--- src/rtl/adder_result_stage.sv ---
// Registered result stage for an adder: captures sum, carry and derived flags
// behind a two-entry (output + skid) valid/ready buffer, and counts accepted results.
module adder_result_stage #(
  parameter int unsigned WIDTH = 32,
  parameter int unsigned CNT_W = 16
) (
  input  logic             i_clk,
  input  logic             i_rst,
  input  logic             i_valid,
  output logic             o_ready,
  input  logic [WIDTH-1:0] i_result,
  input  logic             i_cout,
  input  logic             i_a_msb,
  input  logic             i_b_msb,
  output logic             o_valid,
  input  logic             i_ready,
  output logic [WIDTH-1:0] o_result,
  output logic             o_carry,
  output logic             o_zero,
  output logic             o_neg,
  output logic             o_ovf,
  output logic [CNT_W-1:0] o_count
);

  localparam logic [1:0] EMPTY = 2'd0;
  localparam logic [1:0] ONE   = 2'd1;
  localparam logic [1:0] FULL  = 2'd2;

  localparam int unsigned WW = WIDTH + 4;

  logic [1:0]    state;
  logic [WW-1:0] in_word;
  logic [WW-1:0] out_word;
  logic [WW-1:0] skid_word;
  logic          in_zero;
  logic          in_neg;
  logic          in_ovf;
  logic          up;
  logic          dn;

  // Word layout: {result, carry, zero, neg, ovf}
  assign in_zero = (i_result == '0);
  assign in_neg  = i_result[WIDTH-1];
  assign in_ovf  = (i_a_msb == i_b_msb) && (i_result[WIDTH-1] != i_a_msb);
  assign in_word = {i_result, i_cout, in_zero, in_neg, in_ovf};

  assign up = i_valid && o_ready;
  assign dn = o_valid && i_ready;

  assign o_valid = (state != EMPTY);
  assign {o_result, o_carry, o_zero, o_neg, o_ovf} = out_word;

  always_ff @(posedge i_clk) begin
    if (i_rst) begin
      state     <= EMPTY;
      out_word  <= '0;
      skid_word <= '0;
      o_ready   <= 1'b1;
      o_count   <= '0;
    end else begin
      if (up) o_count <= o_count + CNT_W'(1);
      case (state)
        EMPTY: begin
          if (up) begin
            out_word <= in_word;
            state    <= ONE;
          end
        end
        ONE: begin
          if (up && dn) begin
            out_word <= in_word;
          end else if (up) begin
            skid_word <= in_word;
            state     <= FULL;
            o_ready   <= 1'b0;
          end else if (dn) begin
            state <= EMPTY;
          end
        end
        FULL: begin
          // o_ready is low here, so only a drain can occur
          if (dn) begin
            out_word <= skid_word;
            state    <= ONE;
            o_ready  <= 1'b1;
          end
        end
        default: begin
          state   <= EMPTY;
          o_ready <= 1'b1;
        end
      endcase
    end
  end

endmodule

--- config.mk ---
export PLATFORM = ihp-sg13g2
export DESIGN_NAME = adder_result_stage
export DESIGN_NICKNAME = d
export VERILOG_FILES = /design/src/rtl/adder_result_stage.sv
export SDC_FILE = /design/constraint.sdc
export NUM_CORES = 1
export LEC_CHECK = 0
export ABC_AREA = 1
export BUFFER_PORTS_ARGS = -buffer_cell sg13g2_buf_2
export CORE_AREA = 20 20 166 169
export DETAILED_ROUTE_END_ITERATION = 7
export DIE_AREA = 0 0 186 189
export PLACE_DENSITY = 0.57
export SLEW_MARGIN = 20
export SYNTH_ARGS = -nofsm -noshare
export SYNTH_HDL_FRONTEND = slang
export SYNTH_SLANG_ARGS = --single-unit
--- constraint.sdc ---
create_clock -name i_clk -period 1.9 [get_ports i_clk]
set_clock_uncertainty 0.05 [all_clocks]
set_input_delay 0.095 -clock i_clk [delete_from_list [all_inputs] [get_ports i_clk]]
set_output_delay 0.095 -clock i_clk [all_outputs]
set_load 0.03 [all_outputs]
--- ihp-sg13g2_excerpts/config.mk ---
# Excerpt of ihp-sg13g2/config.mk
# The design's config.mk overrides what is set with ?=.
export DONT_USE_CELLS += \
sg13g2_lgcp_1 \
sg13g2_sighold \
sg13g2_slgcp_1 \
sg13g2_dfrbp_2
export IO_PLACER_V ?= Metal2
export IO_PLACER_H ?= Metal3
export MIN_ROUTING_LAYER    ?= Metal2
export MAX_ROUTING_LAYER    ?= Metal5
--- ihp-sg13g2_excerpts/tech.lef ---
# Excerpt of ihp-sg13g2/lef/sg13g2_tech.lef
LAYER Metal2
  TYPE ROUTING ;
  DIRECTION VERTICAL ;
  PITCH 0.48 ;
  WIDTH 0.20 ;
END Metal2
LAYER Metal3
  TYPE ROUTING ;
  DIRECTION HORIZONTAL ;
  PITCH 0.42 ;
  WIDTH 0.20 ;
END Metal3
LAYER Metal4
  TYPE ROUTING ;
  DIRECTION VERTICAL ;
  PITCH 0.48 ;
  WIDTH 0.20 ;
END Metal4
LAYER Metal5
  TYPE ROUTING ;
  DIRECTION HORIZONTAL ;
  PITCH 0.42 ;
  WIDTH 0.20 ;
END Metal5
# Excerpt of ihp-sg13g2/lef/sg13g2_stdcell.lef
SITE CoreSite
  CLASS CORE ;
  SIZE 0.48 BY 3.78 ;
END CoreSite
--- ihp-sg13g2_excerpts/setRC.tcl ---
# Excerpt of ihp-sg13g2/setRC.tcl
# kohm/um and pF/um, for estimates until the routed wires are extracted.
set_layer_rc -layer Metal2 -resistance 2.53519E-03 -capacitance 1.69121E-04
set_layer_rc -layer Metal3 -resistance 1.54329E-03 -capacitance 1.82832E-04
set_layer_rc -layer Metal4 -resistance 6.31424E-04 -capacitance 1.66454E-04
set_layer_rc -layer Metal5 -resistance 6.84051E-04 -capacitance 8.57431E-05
set_wire_rc -signal -resistance 2.07259E-03 -capacitance 1.73072E-04
set_wire_rc -clock -resistance 2.48603E-03 -capacitance 1.44812E-04
--- ihp-sg13g2_excerpts/cells.lib ---
/* Parts of the Liberty data used for synthesis and timing (excerpt, values as in the source).
   Cells: for some kinds of gate, the type with the most total area after synthesis of the first
   run. Some cells of the worst setup path after layout of the first run are included. Some of that
   path's arcs have their delay table, in full. Other cells, attributes and tables are omitted. */
/* ihp-sg13g2/lib/sg13g2_stdcell_typ_1p20V_25C.lib */
library (sg13g2_stdcell_typ_1p20V_25C) {
  delay_model : table_lookup;
  capacitive_load_unit (1,pf);
  leakage_power_unit : "1pW";
  time_unit : "1ns";
  voltage_unit : "1V";
  input_threshold_pct_fall : 50;
  input_threshold_pct_rise : 50;
  nom_temperature : 25;
  nom_voltage : 1.2;
  output_threshold_pct_fall : 50;
  output_threshold_pct_rise : 50;
  slew_lower_threshold_pct_fall : 20;
  slew_lower_threshold_pct_rise : 20;
  slew_upper_threshold_pct_fall : 80;
  slew_upper_threshold_pct_rise : 80;
  operating_conditions (sg13g2_stdcell_typ_1p20V_25C) {
    process : 1;
    temperature : 25;
    voltage : 1.2;
  }
  lu_table_template (TIMING_DELAY_7x7ds1) {
    variable_1 : input_net_transition;
    variable_2 : total_output_net_capacitance;
  }
  cell (sg13g2_a21oi_1) {
    area : 9.072;
    cell_leakage_power : 114.477;
    pin (Y) {
      direction : "output";
      function : "!((A1*A2)+B1)";
    }
    pin (A1) {
      direction : "input";
      capacitance : 0.00301392;
    }
    pin (A2) {
      direction : "input";
      capacitance : 0.00304949;
    }
    pin (B1) {
      direction : "input";
      capacitance : 0.00287829;
    }
  }
  cell (sg13g2_dfrbpq_1) {
    area : 48.9888;
    cell_leakage_power : 510.516;
    pin (Q) {
      direction : "output";
      function : "IQ";
    }
    pin (CLK) {
      direction : "input";
      capacitance : 0.00276968;
    }
    pin (D) {
      direction : "input";
      capacitance : 0.00141962;
    }
    pin (RESET_B) {
      direction : "input";
      capacitance : 0.00508666;
    }
    ff (IQ,IQN) {
      clear : "RESET_B'";
      clocked_on : "CLK";
      next_state : "D";
    }
  }
  cell (sg13g2_inv_4) {
    area : 10.8864;
    pin (Y) {
      direction : "output";
      function : "!(A)";
      timing () {
        related_pin : "A";
        timing_sense : negative_unate;
        timing_type : combinational;
        cell_rise (TIMING_DELAY_7x7ds1) {
          index_1 ("0.0186, 0.0966, 0.174, 0.3294, 0.6408, 1.263, 2.5074");
          index_2 ("0.001, 0.0936, 0.156, 0.2592, 0.432, 0.72, 1.2");
          values ( \
            "0.01671, 0.0844096, 0.127816, 0.19952, 0.319393, 0.519524, 0.852236", \
            "0.031066, 0.126824, 0.17191, 0.243966, 0.363921, 0.563875, 0.897199", \
            "0.0379709, 0.16034, 0.210845, 0.285806, 0.406411, 0.6062, 0.939507", \
            "0.0459545, 0.212193, 0.275806, 0.363018, 0.491678, 0.694287, 1.02737", \
            "0.0547583, 0.287164, 0.373185, 0.487323, 0.642389, 0.864387, 1.20605", \
            "0.0626853, 0.384039, 0.507319, 0.662527, 0.868879, 1.14411, 1.53181", \
            "0.0663318, 0.503964, 0.678712, 0.903827, 1.19042, 1.56368, 2.05668" \
          );
        }
      }
    }
    pin (A) {
      direction : "input";
      capacitance : 0.0112211;
    }
  }
  cell (sg13g2_nand4_1) {
    area : 10.8864;
    pin (Y) {
      direction : "output";
      function : "!(A*B*C*D)";
      timing () {
        related_pin : "D";
        timing_sense : negative_unate;
        timing_type : combinational;
        cell_fall (TIMING_DELAY_7x7ds1) {
          index_1 ("0.0186, 0.0966, 0.174, 0.3294, 0.6408, 1.263, 2.5074");
          index_2 ("0.001, 0.0234, 0.039, 0.0648, 0.108, 0.18, 0.3");
          values ( \
            "0.0829563, 0.26089, 0.383439, 0.585524, 0.924268, 1.4886, 2.429", \
            "0.108794, 0.289985, 0.412895, 0.615797, 0.954387, 1.51909, 2.45905", \
            "0.1265, 0.313436, 0.436884, 0.639755, 0.978807, 1.54337, 2.48389", \
            "0.15249, 0.354015, 0.480567, 0.684932, 1.02435, 1.58912, 2.53059", \
            "0.187634, 0.422377, 0.557601, 0.77073, 1.11463, 1.68012, 2.62139", \
            "0.228723, 0.531543, 0.685669, 0.918641, 1.28188, 1.86062, 2.80524", \
            "0.284925, 0.693449, 0.885356, 1.15815, 1.56272, 2.18255, 3.1595" \
          );
        }
      }
    }
    pin (A) {
      direction : "input";
      capacitance : 0.00287103;
    }
    pin (B) {
      direction : "input";
      capacitance : 0.00301034;
    }
    pin (C) {
      direction : "input";
      capacitance : 0.00302907;
    }
    pin (D) {
      direction : "input";
      capacitance : 0.00299934;
    }
  }
  cell (sg13g2_nor2_1) {
    area : 7.2576;
    cell_leakage_power : 82.9235;
    pin (Y) {
      direction : "output";
      function : "!(A+B)";
    }
    pin (A) {
      direction : "input";
      capacitance : 0.00304068;
    }
    pin (B) {
      direction : "input";
      capacitance : 0.00291906;
    }
  }
  cell (sg13g2_nor2b_1) {
    area : 9.072;
    pin (Y) {
      direction : "output";
      function : "!(A+!B_N)";
      timing () {
        related_pin : "B_N";
        timing_sense : positive_unate;
        timing_type : combinational;
        cell_rise (TIMING_DELAY_7x7ds1) {
          index_1 ("0.0186, 0.0966, 0.174, 0.3294, 0.6408, 1.263, 2.5074");
          index_2 ("0.001, 0.0234, 0.039, 0.0648, 0.108, 0.18, 0.3");
          values ( \
            "0.0718906, 0.203199, 0.292994, 0.441362, 0.689935, 1.10338, 1.79305", \
            "0.105429, 0.236985, 0.327056, 0.475574, 0.724119, 1.13847, 1.82787", \
            "0.126989, 0.258726, 0.348764, 0.49739, 0.746092, 1.15988, 1.85035", \
            "0.15766, 0.290193, 0.380441, 0.529099, 0.777586, 1.19165, 1.88131", \
            "0.199678, 0.335331, 0.425212, 0.574097, 0.822785, 1.23694, 1.92687", \
            "0.257633, 0.399417, 0.489182, 0.638048, 0.887326, 1.3009, 1.99071", \
            "0.33249, 0.488753, 0.578974, 0.728364, 0.977157, 1.39116, 2.08124" \
          );
        }
      }
    }
    pin (A) {
      direction : "input";
      capacitance : 0.00292348;
    }
    pin (B_N) {
      direction : "input";
      capacitance : 0.00226593;
    }
  }
  cell (sg13g2_o21ai_1) {
    area : 9.072;
    cell_leakage_power : 126.64;
    pin (Y) {
      direction : "output";
      function : "!((A1+A2)*B1)";
    }
    pin (A1) {
      direction : "input";
      capacitance : 0.00337155;
    }
    pin (A2) {
      direction : "input";
      capacitance : 0.0033406;
    }
    pin (B1) {
      direction : "input";
      capacitance : 0.00320963;
    }
  }
}
[Cells and area after synthesis of the first run, for the excerpt's cell types]
Cells by type
  dfrbpq_1: number 89, area of all instances 4360.0 µm²
  a21oi_1: number 108, area of all instances 979.8 µm²
  o21ai_1: number 73, area of all instances 662.3 µm²
  nor2_1: number 60, area of all instances 435.5 µm²
  nand4_1: number 3, area of all instances 32.7 µm²
  nor2b_1: number 3, area of all instances 27.2 µm²
  inv_4: number 1, area of all instances 10.9 µm²
  other types (13): number 141, area of all instances 1037.8 µm²
  total: number 478, area of all instances 7546.1 µm²

[Worst setup path after layout of the first run, arc by arc]
Loads are pin plus wire capacitance. Wire resistance can move a delay away from a plain table lookup.
Start of the path
  path type: register to register
  launch clock arrival: 0.2921 ns
Arc by arc
  dfrbpq_1: pins CLK -> Q, edge in and out rise -> rise, input wire delay 0.0000 ns, input transition 0.0280 ns, load 0.0188 pF, arc delay 0.2127 ns
  nand2_2: pins A -> Y, edge in and out rise -> fall, input wire delay 0.0002 ns, input transition 0.0841 ns, load 0.0365 pF, arc delay 0.1361 ns
  inv_4: pins A -> Y, edge in and out fall -> rise, input wire delay 0.0007 ns, input transition 0.1259 ns, load 0.0216 pF, arc delay 0.0571 ns
  nand4_1: pins D -> Y, edge in and out rise -> fall, input wire delay 0.0003 ns, input transition 0.0454 ns, load 0.0165 pF, arc delay 0.2157 ns
  nor3_2: pins C -> Y, edge in and out fall -> rise, input wire delay 0.0003 ns, input transition 0.2104 ns, load 0.0166 pF, arc delay 0.1697 ns
  nand4_1: pins A -> Y, edge in and out rise -> fall, input wire delay 0.0002 ns, input transition 0.1564 ns, load 0.0150 pF, arc delay 0.2208 ns
  nor3_2: pins C -> Y, edge in and out fall -> rise, input wire delay 0.0002 ns, input transition 0.2048 ns, load 0.0178 pF, arc delay 0.1746 ns
  nand2_1: pins A -> Y, edge in and out rise -> fall, input wire delay 0.0002 ns, input transition 0.1624 ns, load 0.0070 pF, arc delay 0.0990 ns
  nand2b_1: pins B -> Y, edge in and out fall -> rise, input wire delay 0.0000 ns, input transition 0.0732 ns, load 0.0043 pF, arc delay 0.0558 ns
  nor2b_1: pins B_N -> Y, edge in and out rise -> rise, input wire delay 0.0000 ns, input transition 0.0420 ns, load 0.0028 pF, arc delay 0.0928 ns
At the end point
  arrival: 1.7287 ns
  required time: 2.0202 ns
  slack: 0.2915 ns

==> results of run 1 <==
-- worst max-delay path, stage by stage (launching register included) --
cell and delay [ns]:
dfrbpq_1 0.21, nand2_2 0.14, inv_4 0.06, nand4_1 0.22, nor3_2 0.17, nand4_1 0.22
nor3_2 0.17, nand2_1 0.10, nand2b_1 0.06, nor2b_1 0.09
-- sequential cells by signal (all words and copies together) (netlist names) --
| name | flops |
|---|---|
| o_count | 16 |
| skid_word | 35 |
| o_ready | 1 |
| out_word | 35 |
| state | 2 |
-- logic make-up (layout without fill, tap and decap cells) --
kind of cell / Yosys count / after routing / synth area share [%]
other cells: 1 / 89 / 0.09618
compound gates: 181 / 181 / 21.76
buf+inv: 88 / 256 / 7.237
simple gates: 119 / 119 / 13.13
flops: 89 / 89 / 57.78
-- worst max path at each step --
stage                                     to  slack, ns  cells past startpoint
floorplan           o_count[13]$_SDFFE_PP0P_       0.47                      9
global placement    o_count[15]$_SDFFE_PP0P_       0.38                      9
detailed placement  o_count[15]$_SDFFE_PP0P_       0.31                      9
CTS                 o_count[15]$_SDFFE_PP0P_       0.29                      9
global route        o_count[13]$_SDFFE_PP0P_       0.07                      9
finish              o_count[15]$_SDFFE_PP0P_       0.29                      9
-- synth_stat cells --
cell	count
nand2b_1	3
tiehi	1
nor4_1	6
o21ai_1	73
nand2_1	14
and3_1	1
nor2b_1	3
inv_4	1
nor3_1	17
a21oi_1	108
and2_1	3
nand2_2	2
buf_2	2
inv_1	55
nand3_1	4
buf_1	30
nor2_1	60
nor3_2	3
dfrbpq_1	89
nand4_1	3
-- stage by stage --
| step | utilization, % | std cells |
|---|---|---|
| 2_1_floorplan | - | 566 |
| 3_3_place_gp | 43.82 | 677 |
| 3_5_place_dp | 43.82 | 677 |
| 4_1_cts | 50.17 | 734 |
| 5_1_grt | 50.17 | 734 |
| 6_report | 50.17 | 734 |
-- routing by layer --
| metal | part of all wire [%] | GRT usage [%] |
|---|---|---|
| Metal5 | 0.085 | 0 |
| Metal4 | 0.85 | 0 |
| Metal3 | 44 | 9.673 |
| Metal2 | 55 | 14.67 |
-- cells in the final DEF, fill, tap and decap left out, types with 6 or more instances in the layout --
cell	instances
buf_2	93
a21oi_1	108
dfrbpq_1	89
dlygate4sd3_1	33
nor4_1	6
buf_16	16
nand2_1	14
nor3_1	17
inv_1	62
o21ai_1	73
buf_1	50
tiehi	89
nor2_1	60
-- report_power, final --
group	internal, mW	switching, mW
sequential	2.75	0.0530
clock	1.27	0.570
combinational	0.221	0.390
total	4.24	1.01
-- layout make-up --
cell class / instances / area [um2] / area share, %
Sequential cell: 89 / 4360 / 41.60
Multi-Input combinational cell: 300 / 2633 / 25.12
Timing Repair Buffer: 176 / 1745 / 16.65
Clock buffer: 17 / 749.3 / 7.149
Tie cell: 89 / 645.9 / 6.162
Inverter: 56 / 310.3 / 2.960
Clock inverter: 7 / 38.10 / 0.3635
-- repair_timing --
action | in CTS | in global routing
gates resized for setup | 0 | 0
hold buffers | 33 | 0
endpoints found under the setup margin | 0 | 0
endpoints found under the hold margin | 58 | 0
==> impl_metrics.prom, run 1 <==
# TYPE chip_impl_metric gauge
chip_impl_metric{name="maxSlewHeadroom",unit="%"} 89.52
chip_impl_metric{name="remaining_routing_drc_violations",unit=""} 0
chip_impl_info{name="ys_top_cells_by_area",value="dfrbpq_1, a21oi_1, o21ai_1"} 1
chip_impl_metric{name="finish.net_count",unit=""} 768
chip_impl_metric{name="antennaDiodeCount",unit=""} 0
chip_impl_metric{name="postSynthCellCount",unit=""} 478
chip_impl_metric{name="gp_congestion",unit=""} 0.5189
chip_impl_info{name="holdPathEnd",value="state[0]$_SDFFE_PP0P_"} 1
chip_impl_metric{name="dp_hpwl",unit="mm"} 12.24
chip_impl_metric{name="stdcell_area",unit="um2"} 10480
chip_impl_metric{name="max-clock-path-buffers",unit=""} 2
chip_impl_metric{name="synthDistinctLibCells",unit=""} 20
chip_impl_metric{name="total_via_count_after_detailed_routing",unit=""} 3786
chip_impl_metric{name="setup_tns",unit="ns"} 0
chip_impl_metric{name="postLayoutSetupSlackWorst",unit="ns"} 0.2915
chip_impl_metric{name="fin_max_slew_vios",unit=""} 0
chip_impl_metric{name="route.metal4.wl",unit="um"} 131
chip_impl_metric{name="metal3_length",unit="mm"} 6.768
chip_impl_metric{name="synth_top_area_share",unit="%"} 57.78
chip_impl_metric{name="total_power",unit="mW"} 5.257
chip_impl_metric{name="fillerInstances",unit=""} 1246
chip_impl_metric{name="i_o_pin_total",unit=""} 93
chip_impl_metric{name="floorplan.die.width",unit="um"} 186
chip_impl_metric{name="period_minus_slack",unit="ns"} 1.608
chip_impl_info{name="grt_setup_unrepaired",value="false"} 1
chip_impl_metric{name="cellPowerDensity",unit="nW/um2"} 501.5
chip_impl_metric{name="area_growth_syn_to_layout",unit="%"} 38.90
chip_impl_metric{name="post_drt_via_cell_ratio",unit=""} 5.158
chip_impl_metric{name="dpl-instance-area",unit="um2"} 9155
chip_impl_info{name="tritoncts",value="built"} 1
chip_impl_metric{name="worstSkewPairLatency",unit="ns"} 0.29
chip_impl_metric{name="syn_area",unit="um2"} 7546
chip_impl_metric{name="numCtsBuffers",unit=""} 17
chip_impl_metric{name="synth-seq-cells",unit=""} 89
chip_impl_metric{name="regToRegSetupSlack",unit="ns"} 0.29
chip_impl_metric{name="worst_ir_drop_vdd",unit="mV"} 4.348
chip_impl_info{name="netlist.top_cell.by_area",value="dfrbpq_1"} 1
chip_impl_metric{name="portBuffers",unit=""} 92
chip_impl_info{name="critical_path_class",value="reg2reg"} 1
chip_impl_metric{name="final_hold_viol_count",unit=""} 0
chip_impl_metric{name="max_cap_viol_count",unit=""} 0
chip_impl_metric{name="global_route_wire_length_before_repair",unit="mm"} 24.34
chip_impl_metric{name="globalRouteTotalUtil",unit="%"} 5.968
chip_impl_info{name="outcome",value="finished with violations"} 1
chip_impl_metric{name="final-setup-viol-count",unit=""} 0
chip_impl_metric{name="chipHeight",unit="um"} 189
chip_impl_metric{name="drt-wirelength-per-cell",unit="um"} 20.91
chip_impl_metric{name="tapCellCount",unit=""} 0
chip_impl_metric{name="fp-row-count",unit=""} 38
chip_impl_metric{name="drv_fanout",unit=""} 1
chip_impl_metric{name="clock.fmax",unit="MHz"} 621.7
chip_impl_metric{name="clock_slew_seen_by_the_registers_of_the_worst_setup_and_hold_paths",unit="ns"} 0.03
chip_impl_metric{name="maximum_number_of_pins_on_one_net_before_global_route_repair",unit=""} 17
chip_impl_metric{name="grt_pass1_vias",unit=""} 4002
chip_impl_metric{name="worstRegToRegCells",unit=""} 9
chip_impl_metric{name="start_util",unit="%"} 36.12
chip_impl_metric{name="whs_path_depth",unit=""} 4
chip_impl_metric{name="timing.critical_path.fanout_max",unit=""} 5
chip_impl_info{name="launching_point_of_the_worst_reg2reg_path",value="o_ready$_SDFFE_PP1P_"} 1
chip_impl_metric{name="number_of_antenna_violations_at_the_first_check_in_global_routing",unit=""} 0
chip_impl_metric{name="leakagePower",unit="nW"} 708.5
chip_impl_metric{name="drt_wl_total",unit="mm"} 15.35
chip_impl_info{name="min_path_type",value="in2reg"} 1
chip_impl_info{name="clock-root-buffer",value="buf_8"} 1
chip_impl_metric{name="dpl_worst_slack",unit="ns"} 0.3095
chip_impl_info{name="violations",value="max-fanout violations"} 1
chip_impl_metric{name="final_min_period_over_clock_period",unit="%"} 84.66
chip_impl_info{name="critical_path.startpoint_type",value="register"} 1
chip_impl_metric{name="final_layout_size_suffix_gt1_share",unit="%"} 15.80
chip_impl_metric{name="worst_hold_slack",unit="ns"} 0.01939
chip_impl_metric{name="yosys_warnings",unit=""} 1
chip_impl_metric{name="clock_tree.htree_level_count",unit=""} 4
chip_impl_metric{name="global_route.overflow_total",unit=""} 0
chip_impl_info{name="cp-startpoint",value="o_ready$_SDFFE_PP1P_"} 1
chip_impl_metric{name="cts_post_setup_buffers_inserted",unit=""} 0
chip_impl_metric{name="placeableCoreArea",unit="um2"} 20890
chip_impl_metric{name="crit_required",unit="ns"} 2.02
chip_impl_metric{name="timing.critical_path.arrival",unit="ns"} 1.73
chip_impl_metric{name="drt_first_iter_violations",unit=""} 158
chip_impl_metric{name="syn_avg_cell_area",unit="um2"} 15.79
chip_impl_info{name="holdCritStartpoint",value="i_ready"} 1
chip_impl_metric{name="drt-metal2-wl",unit="mm"} 8.433
chip_impl_metric{name="remaining_antenna_violation_count_after_routing",unit=""} 0
chip_impl_metric{name="clock_sinks",unit=""} 89
chip_impl_metric{name="die-area",unit="um2"} 35150
chip_impl_metric{name="timing_worst_slew_pin_value",unit="ns"} 0.2628
chip_impl_metric{name="count_of_tritonroute_iterations_in_the_first_routing_pass",unit=""} 4
chip_impl_info{name="reg2reg_to",value="o_count[15]$_SDFFE_PP0P_"} 1
chip_impl_metric{name="synth_sequential_area_ratio",unit="%"} 57.78
chip_impl_info{name="endpoint_kind",value="register"} 1
Note: power is estimated with default switching activity, not from simulation.
==> inputs of run 2 (changes only) <==
==> constraint.sdc (replaced) <==
create_clock -name i_clk -period 1.67 [get_ports i_clk]
set_clock_uncertainty 0.05 [all_clocks]
set_input_delay 0.0835 -clock i_clk [delete_from_list [all_inputs] [get_ports i_clk]]
set_output_delay 0.0835 -clock i_clk [all_outputs]
set_load 0.03 [all_outputs]
==> run 2 against run 1 <==
Net effect:
- the flow still finishes with violations (max-fanout violations)
- global-route usage rose by 0.16 points
- register-to-register slack got worse by 0.16 ns
- utilization rose by 0.31 points
- critical path depth did not move
- clock-buffer cell count did not move
- final cell count rose by 0.41%
- routed wire length rose by 0.71%
- power rose by 14%
- maximum frequency rose by 4.7%
- non-clock buffer count rose by 3
- clock power rose by 15%
- design area rose by 0.62%
- critical endpoint is now o_count[13]$_SDFFE_PP0P_
- largest cell class unchanged
==> impl_metrics.prom, run 2 (synthesis gave the netlist of run 1 again) <==
# TYPE chip_impl_metric gauge
chip_impl_info{name="outcome",value="finished with violations"} 1
chip_impl_info{name="violations",value="max-fanout violations"} 1
chip_impl_metric{name="max_cap_viol_count",unit=""} 0
chip_impl_metric{name="dpl_worst_slack",unit="ns"} 0.1554
chip_impl_metric{name="timing.critical_path.fanout_max",unit=""} 5
chip_impl_metric{name="worstSkewPairLatency",unit="ns"} 0.29
chip_impl_info{name="cpLargestDelayFamily",value="simple AND/OR/NAND/NOR gates"} 1
chip_impl_metric{name="global_route_wire_length_before_repair",unit="mm"} 24.42
chip_impl_metric{name="portBuffers",unit=""} 92
chip_impl_info{name="layout_commonest_cell",value="a21oi_1"} 1
chip_impl_metric{name="i_o_pin_total",unit=""} 93
chip_impl_metric{name="net_sw_share",unit="%"} 19.49
chip_impl_metric{name="drt_wl_total",unit="mm"} 15.46
chip_impl_metric{name="drt_first_iter_violations",unit=""} 206
chip_impl_metric{name="cellPowerDensity",unit="nW/um2"} 569.7
chip_impl_metric{name="clock_tree.htree_level_count",unit=""} 4
chip_impl_metric{name="worst-path-buf-inv",unit=""} 1
chip_impl_metric{name="postLayoutSetupSlackWorst",unit="ns"} 0.1332
chip_impl_metric{name="timing.critical_path.arrival",unit="ns"} 1.65
chip_impl_metric{name="finish.net_count",unit=""} 771
chip_impl_metric{name="drt-wirelength-per-cell",unit="um"} 20.97
chip_impl_info{name="crit_chain",value="nand2_2, inv_4, nand4_1, nor3_2, nand4_1, nor2_1, and2_1, nor2_1, nor3_1"} 1
chip_impl_metric{name="power_frac_clock",unit="%"} 35.2
chip_impl_metric{name="final_cell_count_no_fill",unit=""} 737
chip_impl_info{name="critical_path.startpoint_type",value="register"} 1
chip_impl_metric{name="inst_count_dp",unit=""} 675
chip_impl_metric{name="clock.fmax",unit="MHz"} 650.7
chip_impl_metric{name="globalRouteTotalUtil",unit="%"} 6.125
chip_impl_metric{name="power.share.combinational",unit="%"} 11.7
chip_impl_metric{name="maxSlewHeadroom",unit="%"} 87.26
chip_impl_metric{name="drv_fanout",unit=""} 1
chip_impl_metric{name="period_minus_slack",unit="ns"} 1.537
chip_impl_metric{name="p_sw",unit="mW"} 1.171
chip_impl_metric{name="max-clock-path-buffers",unit=""} 2
chip_impl_metric{name="final_min_period_over_clock_period",unit="%"} 92.03
chip_impl_metric{name="final-setup-viol-count",unit=""} 0
chip_impl_info{name="grt_setup_unrepaired",value="true"} 1
chip_impl_metric{name="worst_ir_drop_vdd",unit="mV"} 5.657
chip_impl_metric{name="total_via_count_after_detailed_routing",unit=""} 3787
chip_impl_metric{name="final_layout_size_suffix_gt1_share",unit="%"} 16.42
chip_impl_metric{name="antennaDiodeCount",unit=""} 0
chip_impl_metric{name="count_of_tritonroute_iterations_in_the_first_routing_pass",unit=""} 6
chip_impl_metric{name="remaining_routing_drc_violations",unit=""} 0
chip_impl_metric{name="maximum_number_of_pins_on_one_net_before_global_route_repair",unit=""} 17
chip_impl_info{name="clock-root-buffer",value="buf_8"} 1
chip_impl_metric{name="clock_slew_seen_by_the_registers_of_the_worst_setup_and_hold_paths",unit="ns"} 0.03
chip_impl_metric{name="fin_max_slew_vios",unit=""} 0
chip_impl_metric{name="fp-row-count",unit=""} 38
chip_impl_metric{name="fillerInstances",unit=""} 1239
chip_impl_info{name="critical_path_class",value="reg2reg"} 1
chip_impl_metric{name="dp_hpwl",unit="mm"} 12.13
chip_impl_metric{name="area_growth_syn_to_layout",unit="%"} 39.77
chip_impl_info{name="tritoncts",value="built"} 1
chip_impl_metric{name="timing.critical_path.slowest_cell_delay",unit="ns"} 0.22
chip_impl_metric{name="chipHeight",unit="um"} 189
chip_impl_metric{name="sequentialPowerShare",unit="%"} 53.1
chip_impl_info{name="endpoint_kind",value="register"} 1
chip_impl_metric{name="number_of_antenna_violations_at_the_first_check_in_global_routing",unit=""} 0
chip_impl_metric{name="post_drt_via_cell_ratio",unit=""} 5.138
chip_impl_metric{name="crit_required",unit="ns"} 1.78
chip_impl_metric{name="leakagePower",unit="nW"} 705.0
chip_impl_metric{name="floorplan.die.width",unit="um"} 186
chip_impl_metric{name="die-area",unit="um2"} 35150
chip_impl_metric{name="global_route.overflow_total",unit=""} 0
chip_impl_metric{name="final_hold_viol_count",unit=""} 0
chip_impl_metric{name="numCtsBuffers",unit=""} 17
chip_impl_metric{name="placeableCoreArea",unit="um2"} 20890
chip_impl_info{name="critical_path.slowest_cell",value="nand4_1"} 1
chip_impl_metric{name="timing_worst_slew_pin_value",unit="ns"} 0.3195
chip_impl_metric{name="clock_sinks",unit=""} 89
chip_impl_metric{name="remaining_antenna_violation_count_after_routing",unit=""} 0
chip_impl_metric{name="start_util",unit="%"} 36.12
chip_impl_metric{name="grt_pass1_vias",unit=""} 3956
chip_impl_metric{name="internal_power",unit="mW"} 4.837
chip_impl_info{name="min_path_type",value="in2reg"} 1
chip_impl_info{name="commonest_cells_after_routing_fill_and_taps_aside",value="a21oi_1, buf_2, dfrbpq_1, tiehi, o21ai_1"} 1
chip_impl_metric{name="worst_hold_slack",unit="ns"} 0.04385
chip_impl_info{name="reg.largest.list",value="out_word: 35 flops, skid_word: 35 flops, o_count: 16 flops"} 1
chip_impl_metric{name="tapCellCount",unit=""} 0
chip_impl_metric{name="gp_congestion",unit=""} 0.5148
chip_impl_metric{name="cts_resized",unit=""} 0
[run 2: cell types whose count changed in the layout (fill, tap and decap cells not counted), sizes merged]
cell	previous run	this run
dlygate4sd3	33	35
buf	160	161
[run 2: final timing paths]
check | slack (ns) | depth (start not counted) | end | start
worst max register to register | 0.13 | 9 | o_count[13]$_SDFFE_PP0P_ | o_ready$_SDFFE_PP1P_
worst min register to register | 0.24 | 2 | skid_word[31]$_SDFFE_PP0P_ | skid_word[31]$_SDFFE_PP0P_
worst min-delay path | 0.04 | 5 | o_count[0]$_SDFFE_PP0P_ | i_valid
worst max-delay path | 0.13 | 9 | o_count[13]$_SDFFE_PP0P_ | o_ready$_SDFFE_PP1P_
[run 2: repair_timing]
item / 4_1_cts / 5_1_grt
setup buffers: 0 / 3
hold endpoints to repair: 65 / 0
hold buffers: 35 / 0
setup endpoints to repair: 0 / 2
[run 2: worst register-to-register path, stage delays in order (launching register included)]
cell and delay, ns:
dfrbpq_1 0.20, nand2_2 0.12, inv_4 0.05, nand4_1 0.19, nor3_2 0.16, nand4_1 0.22, nor2_1 0.16, and2_1 0.14
nor2_1 0.04, nor3_1 0.08
[run 2: area by class of cell]
type,count,area (um2),area share (%)
inverters,56,310.3,2.942
clock inverters,7,38.10,0.3613
tie cells,89,645.9,6.124
clock buffers,17,749.3,7.105
flip-flops and latches,89,4360,41.34
multi-input cells,300,2633,24.96
repair buffers,179,1811,17.17
[run 2: through the flow]
stage          utilization [%]  total power, mW  TNS (ns)  cell area (um2)
2_1_floorplan                -            3.602         0             8185
3_3_place_gp             43.88            3.867         0             9166
3_5_place_dp             43.88            3.875         0             9166
4_1_cts                  50.38            6.066         0            10530
5_1_grt                  50.49            6.232  -0.02814            10550
6_report                 50.49            6.009         0            10550
[run 2: metal layers]
metal   wire (um)  GRT usage, %
Metal3       6688         9.602
Metal4        168             0
Metal2       8591         15.46
Metal5          7             0
[run 2: power groups by stage]
| stage | Sequential (mW) | Combinational [mW] | Clock [mW] |
|---|---|---|---|
| 6_report | 3.19 | 0.705 | 2.11 |
| 5_1_grt | 3.20 | 0.780 | 2.25 |
| 4_1_cts | 3.19 | 0.711 | 2.16 |
| 3_5_place_dp | 3.22 | 0.657 | 0 |
| 3_3_place_gp | 3.21 | 0.653 | 0 |
| 2_1_floorplan | 3.34 | 0.263 | 0 |
==> inputs of run 3 (changes only) <==
--- a/config.mk
+++ b/config.mk
@@ -5,12 +5,11 @@
 export SDC_FILE = /design/constraint.sdc
 export NUM_CORES = 1
 export LEC_CHECK = 0
-export ABC_AREA = 1
 export BUFFER_PORTS_ARGS = -buffer_cell sg13g2_buf_2
-export CORE_AREA = 20 20 166 169
+export CORE_AREA = 20 20 175 178
 export DETAILED_ROUTE_END_ITERATION = 7
-export DIE_AREA = 0 0 186 189
-export PLACE_DENSITY = 0.57
+export DIE_AREA = 0 0 195 198
+export PLACE_DENSITY = 0.55
 export SLEW_MARGIN = 20
 export SYNTH_ARGS = -nofsm -noshare
 export SYNTH_HDL_FRONTEND = slang
==> run 3 against run 2 <==
Net effect:
- the run still ends with max-fanout violations unresolved
- power down 4.3%
- critical path depth decreased by 3
- via count down 2.8%
- hold slack worse by 0.016 ns
- first-iteration DRC count decreased by 29%
- sequential power shrank 4%
- flip-flop and latch count did not move
- global-route usage down 0.20 points
- area after synthesis increased by 12%
- largest power group unchanged
==> impl_metrics.prom, run 3 <==
# TYPE chip_impl_metric gauge
chip_impl_metric{name="yosys_warnings",unit=""} 1
chip_impl_metric{name="power.share.combinational",unit="%"} 9.7
chip_impl_metric{name="timing_worst_slew_pin_value",unit="ns"} 0.2705
chip_impl_metric{name="clock_tree.htree_level_count",unit=""} 4
chip_impl_info{name="ys_top_cells_by_area",value="dfrbpq_1, mux2_1, nand2_1"} 1
chip_impl_metric{name="fp-row-count",unit=""} 41
chip_impl_metric{name="number_of_antenna_violations_at_the_first_check_in_global_routing",unit=""} 0
chip_impl_metric{name="fin_max_slew_vios",unit=""} 0
chip_impl_metric{name="syn_avg_cell_area",unit="um2"} 17.94
chip_impl_metric{name="p_sw",unit="mW"} 1.031
chip_impl_info{name="clock-root-buffer",value="buf_8"} 1
chip_impl_info{name="commonest_cells_after_routing_fill_and_taps_aside",value="buf_2, dfrbpq_1, tiehi"} 1
chip_impl_metric{name="chipHeight",unit="um"} 198
chip_impl_metric{name="inst_count_dp",unit=""} 658
chip_impl_metric{name="multi_input_comb_area",unit="um2"} 3453
chip_impl_info{name="outcome",value="finished with violations"} 1
chip_impl_metric{name="i_o_pin_total",unit=""} 93
chip_impl_metric{name="regToRegSetupSlack",unit="ns"} 0.30
chip_impl_info{name="tritoncts",value="built"} 1
chip_impl_metric{name="worst_ir_drop_vdd",unit="mV"} 5.237
chip_impl_metric{name="die-area",unit="um2"} 38610
chip_impl_metric{name="dpl-instance-area",unit="um2"} 9673
chip_impl_metric{name="area_growth_syn_to_layout",unit="%"} 30.08
chip_impl_metric{name="synth_sequential_area_ratio",unit="%"} 51.49
chip_impl_metric{name="synth_top_area_share",unit="%"} 51.49
chip_impl_metric{name="finish.net_count",unit=""} 750
chip_impl_metric{name="grt_pass1_vias",unit=""} 3978
chip_impl_info{name="critical_path_sink",value="out_word[30]$_SDFFE_PP0P_"} 1
chip_impl_metric{name="tapCellCount",unit=""} 0
chip_impl_metric{name="sequentialPowerShare",unit="%"} 53.2
chip_impl_metric{name="post_drt_via_cell_ratio",unit=""} 5.142
chip_impl_metric{name="synthDistinctLibCells",unit=""} 34
chip_impl_metric{name="timing.critical_path.arrival",unit="ns"} 1.48
chip_impl_metric{name="timing.critical_path.fanout_max",unit=""} 8
chip_impl_metric{name="final_min_period_over_clock_period",unit="%"} 81.85
chip_impl_info{name="min_path_type",value="in2reg"} 1
chip_impl_metric{name="remaining_antenna_violation_count_after_routing",unit=""} 0
chip_impl_metric{name="count_of_tritonroute_iterations_in_the_first_routing_pass",unit=""} 4
chip_impl_metric{name="worstRegToRegCells",unit=""} 6
chip_impl_info{name="synth.cells.most_frequent",value="dfrbpq_1, nand2_1, nor2_1, a21oi_1, nor2b_1"} 1
chip_impl_metric{name="drt-wirelength-per-cell",unit="um"} 23.04
chip_impl_metric{name="worstSkewPairLatency",unit="ns"} 0.30
chip_impl_metric{name="final_util",unit="%"} 45.99
chip_impl_metric{name="max_cap_viol_count",unit=""} 0
chip_impl_metric{name="final_hold_viol_count",unit=""} 0
chip_impl_metric{name="period_minus_slack",unit="ns"} 1.367
chip_impl_metric{name="net_sw_share",unit="%"} 17.94
chip_impl_metric{name="synth-seq-cells",unit=""} 89
chip_impl_metric{name="postSynthCellCount",unit=""} 472
chip_impl_info{name="grt_setup_unrepaired",value="false"} 1
chip_impl_metric{name="final_layout_size_suffix_gt1_share",unit="%"} 19.83
chip_impl_metric{name="leakagePower",unit="nW"} 867.9
chip_impl_metric{name="clock.fmax",unit="MHz"} 731.6
chip_impl_metric{name="clock_sinks",unit=""} 89
chip_impl_info{name="launching_point_of_the_worst_reg2reg_path",value="o_ready$_SDFFE_PP1P_"} 1
chip_impl_info{name="netlist.top_cell.by_area",value="dfrbpq_1"} 1
chip_impl_metric{name="power_frac_clock",unit="%"} 37.1
chip_impl_info{name="critical_path.startpoint_type",value="register"} 1
chip_impl_metric{name="stdcell_area",unit="um2"} 11020
chip_impl_metric{name="antennaDiodeCount",unit=""} 0
chip_impl_metric{name="placeableCoreArea",unit="um2"} 23950
chip_impl_metric{name="maximum_number_of_pins_on_one_net_before_global_route_repair",unit=""} 17
chip_impl_info{name="violations",value="max-fanout violations"} 1
chip_impl_metric{name="drt_wl_total",unit="mm"} 16.50
chip_impl_metric{name="dp_hpwl",unit="mm"} 12.84
chip_impl_metric{name="maxSlewHeadroom",unit="%"} 89.21
chip_impl_metric{name="total_power",unit="mW"} 5.748
chip_impl_metric{name="start_util",unit="%"} 35.35
chip_impl_metric{name="final-seq-area",unit="um2"} 4360
chip_impl_info{name="critical_path_class",value="reg2reg"} 1
chip_impl_metric{name="setup_tns",unit="ns"} 0
chip_impl_metric{name="drv_fanout",unit=""} 1
chip_impl_metric{name="cellPowerDensity",unit="nW/um2"} 521.9
chip_impl_metric{name="final_cell_count_no_fill",unit=""} 716
chip_impl_info{name="layout_commonest_cell",value="buf_2"} 1
chip_impl_metric{name="internal_power",unit="mW"} 4.716
chip_impl_metric{name="fillerInstances",unit=""} 1455
chip_impl_metric{name="portBuffers",unit=""} 92
chip_impl_info{name="reg2reg_to",value="out_word[30]$_SDFFE_PP0P_"} 1
chip_impl_info{name="cp-startpoint",value="o_ready$_SDFFE_PP1P_"} 1
chip_impl_metric{name="remaining_routing_drc_violations",unit=""} 0
chip_impl_metric{name="global_route.overflow_total",unit=""} 0
chip_impl_info{name="dominantRegCellSynth",value="dfrbpq_1"} 1
chip_impl_metric{name="globalRouteTotalUtil",unit="%"} 5.923
chip_impl_metric{name="gp_congestion",unit=""} 0.5224
chip_impl_metric{name="syn_area",unit="um2"} 8468
chip_impl_metric{name="global_route_wire_length_before_repair",unit="mm"} 25.83
chip_impl_metric{name="max-clock-path-buffers",unit=""} 2
chip_impl_metric{name="final-setup-viol-count",unit=""} 0
chip_impl_info{name="yosys.cell_count.top_type",value="dfrbpq_1"} 1
chip_impl_metric{name="total_via_count_after_detailed_routing",unit=""} 3682
chip_impl_info{name="endpoint_kind",value="register"} 1
chip_impl_metric{name="drt_first_iter_violations",unit=""} 146
chip_impl_metric{name="floorplan.die.width",unit="um"} 195
chip_impl_metric{name="clock_slew_seen_by_the_registers_of_the_worst_setup_and_hold_paths",unit="ns"} 0.03
chip_impl_info{name="reg.largest.list",value="out_word: 35 flops, skid_word: 35 flops, o_count: 16 flops"} 1
chip_impl_metric{name="crit_required",unit="ns"} 1.78
chip_impl_metric{name="numCtsBuffers",unit=""} 17
run 3: critical path: stages (launching register included):
cell      delay (ns)
dfrbpq_1        0.25
nand3b_1        0.17
o21ai_1         0.19
buf_1           0.20
buf_1           0.20
nor2_1          0.06
nor3_1          0.11
run 3: power by group through the flow:
stage	logic (mW)	registers, mW	clock network [mW]
finish	0.555	3.06	2.13
global route	0.609	3.07	2.26
CTS	0.560	3.06	2.18
detailed placement	0.509	3.09	0
global placement	0.506	3.08	0
floorplan	0.315	3.15	0
run 3: worst min path at each step:
stage,cells past startpoint,start,endpoint
floorplan,2,i_result[6],skid_word[10]$_SDFFE_PP0P_
global placement,3,i_result[0],skid_word[4]$_SDFFE_PP0P_
detailed placement,3,i_cout,skid_word[3]$_SDFFE_PP0P_
CTS,4,i_valid,o_count[1]$_SDFFE_PP0P_
global route,3,i_valid,o_ready$_SDFFE_PP1P_
finish,4,i_valid,o_count[1]$_SDFFE_PP0P_
run 3: final cells by class:
type | instances | area share (%)
Inverter | 6 | 0.2965
Sequential cell | 89 | 39.58
Multi-Input combinational cell | 338 | 31.35
Clock inverter | 7 | 0.3459
Tie cell | 89 | 5.864
Clock buffer | 17 | 6.803
Timing Repair Buffer | 170 | 15.76
run 3: stage by stage:
| stage | setup WS [ns] | hold slack, ns |
|---|---|---|
| finish | 0.3030 | 0.02809 |
| global route | 0.1825 | 0.03209 |
| CTS | 0.2858 | 0.01298 |
| detailed placement | 0.3013 | 0.2232 |
| global placement | 0.3305 | 0.2229 |
| floorplan | 0.4258 | 0.1393 |
run 3: kinds of logic (layout without fill, tap and decap cells):
family | count (synthesis) | count (layout) | share of synthesized area, %
simple gates | 238 | 238 | 25.33
flops | 89 | 89 | 51.49
compound gates | 55 | 55 | 6.277
buf+inv | 44 | 200 | 7.650
mux | 34 | 34 | 7.285
xor+xnor | 11 | 11 | 1.886
other cells | 1 | 89 | 0.08571
run 3: what timing repair did:
item                      4_1_cts  5_1_grt
hold endpoints to repair       34        0
hold buffers                   34        0
setup buffers                   0        0
resized for setup               0        0
run 3: per-layer routing:
metal   wire length (um)  part of all wire [%]  GRT usage (%)  vias up
Metal5                 0                     0              0        -
Metal4               126                  0.76              0        0
Metal3              6978                    42          9.008       17
Metal2              9393                    57          15.48     1614
Metal1                 -                     -              -     2051
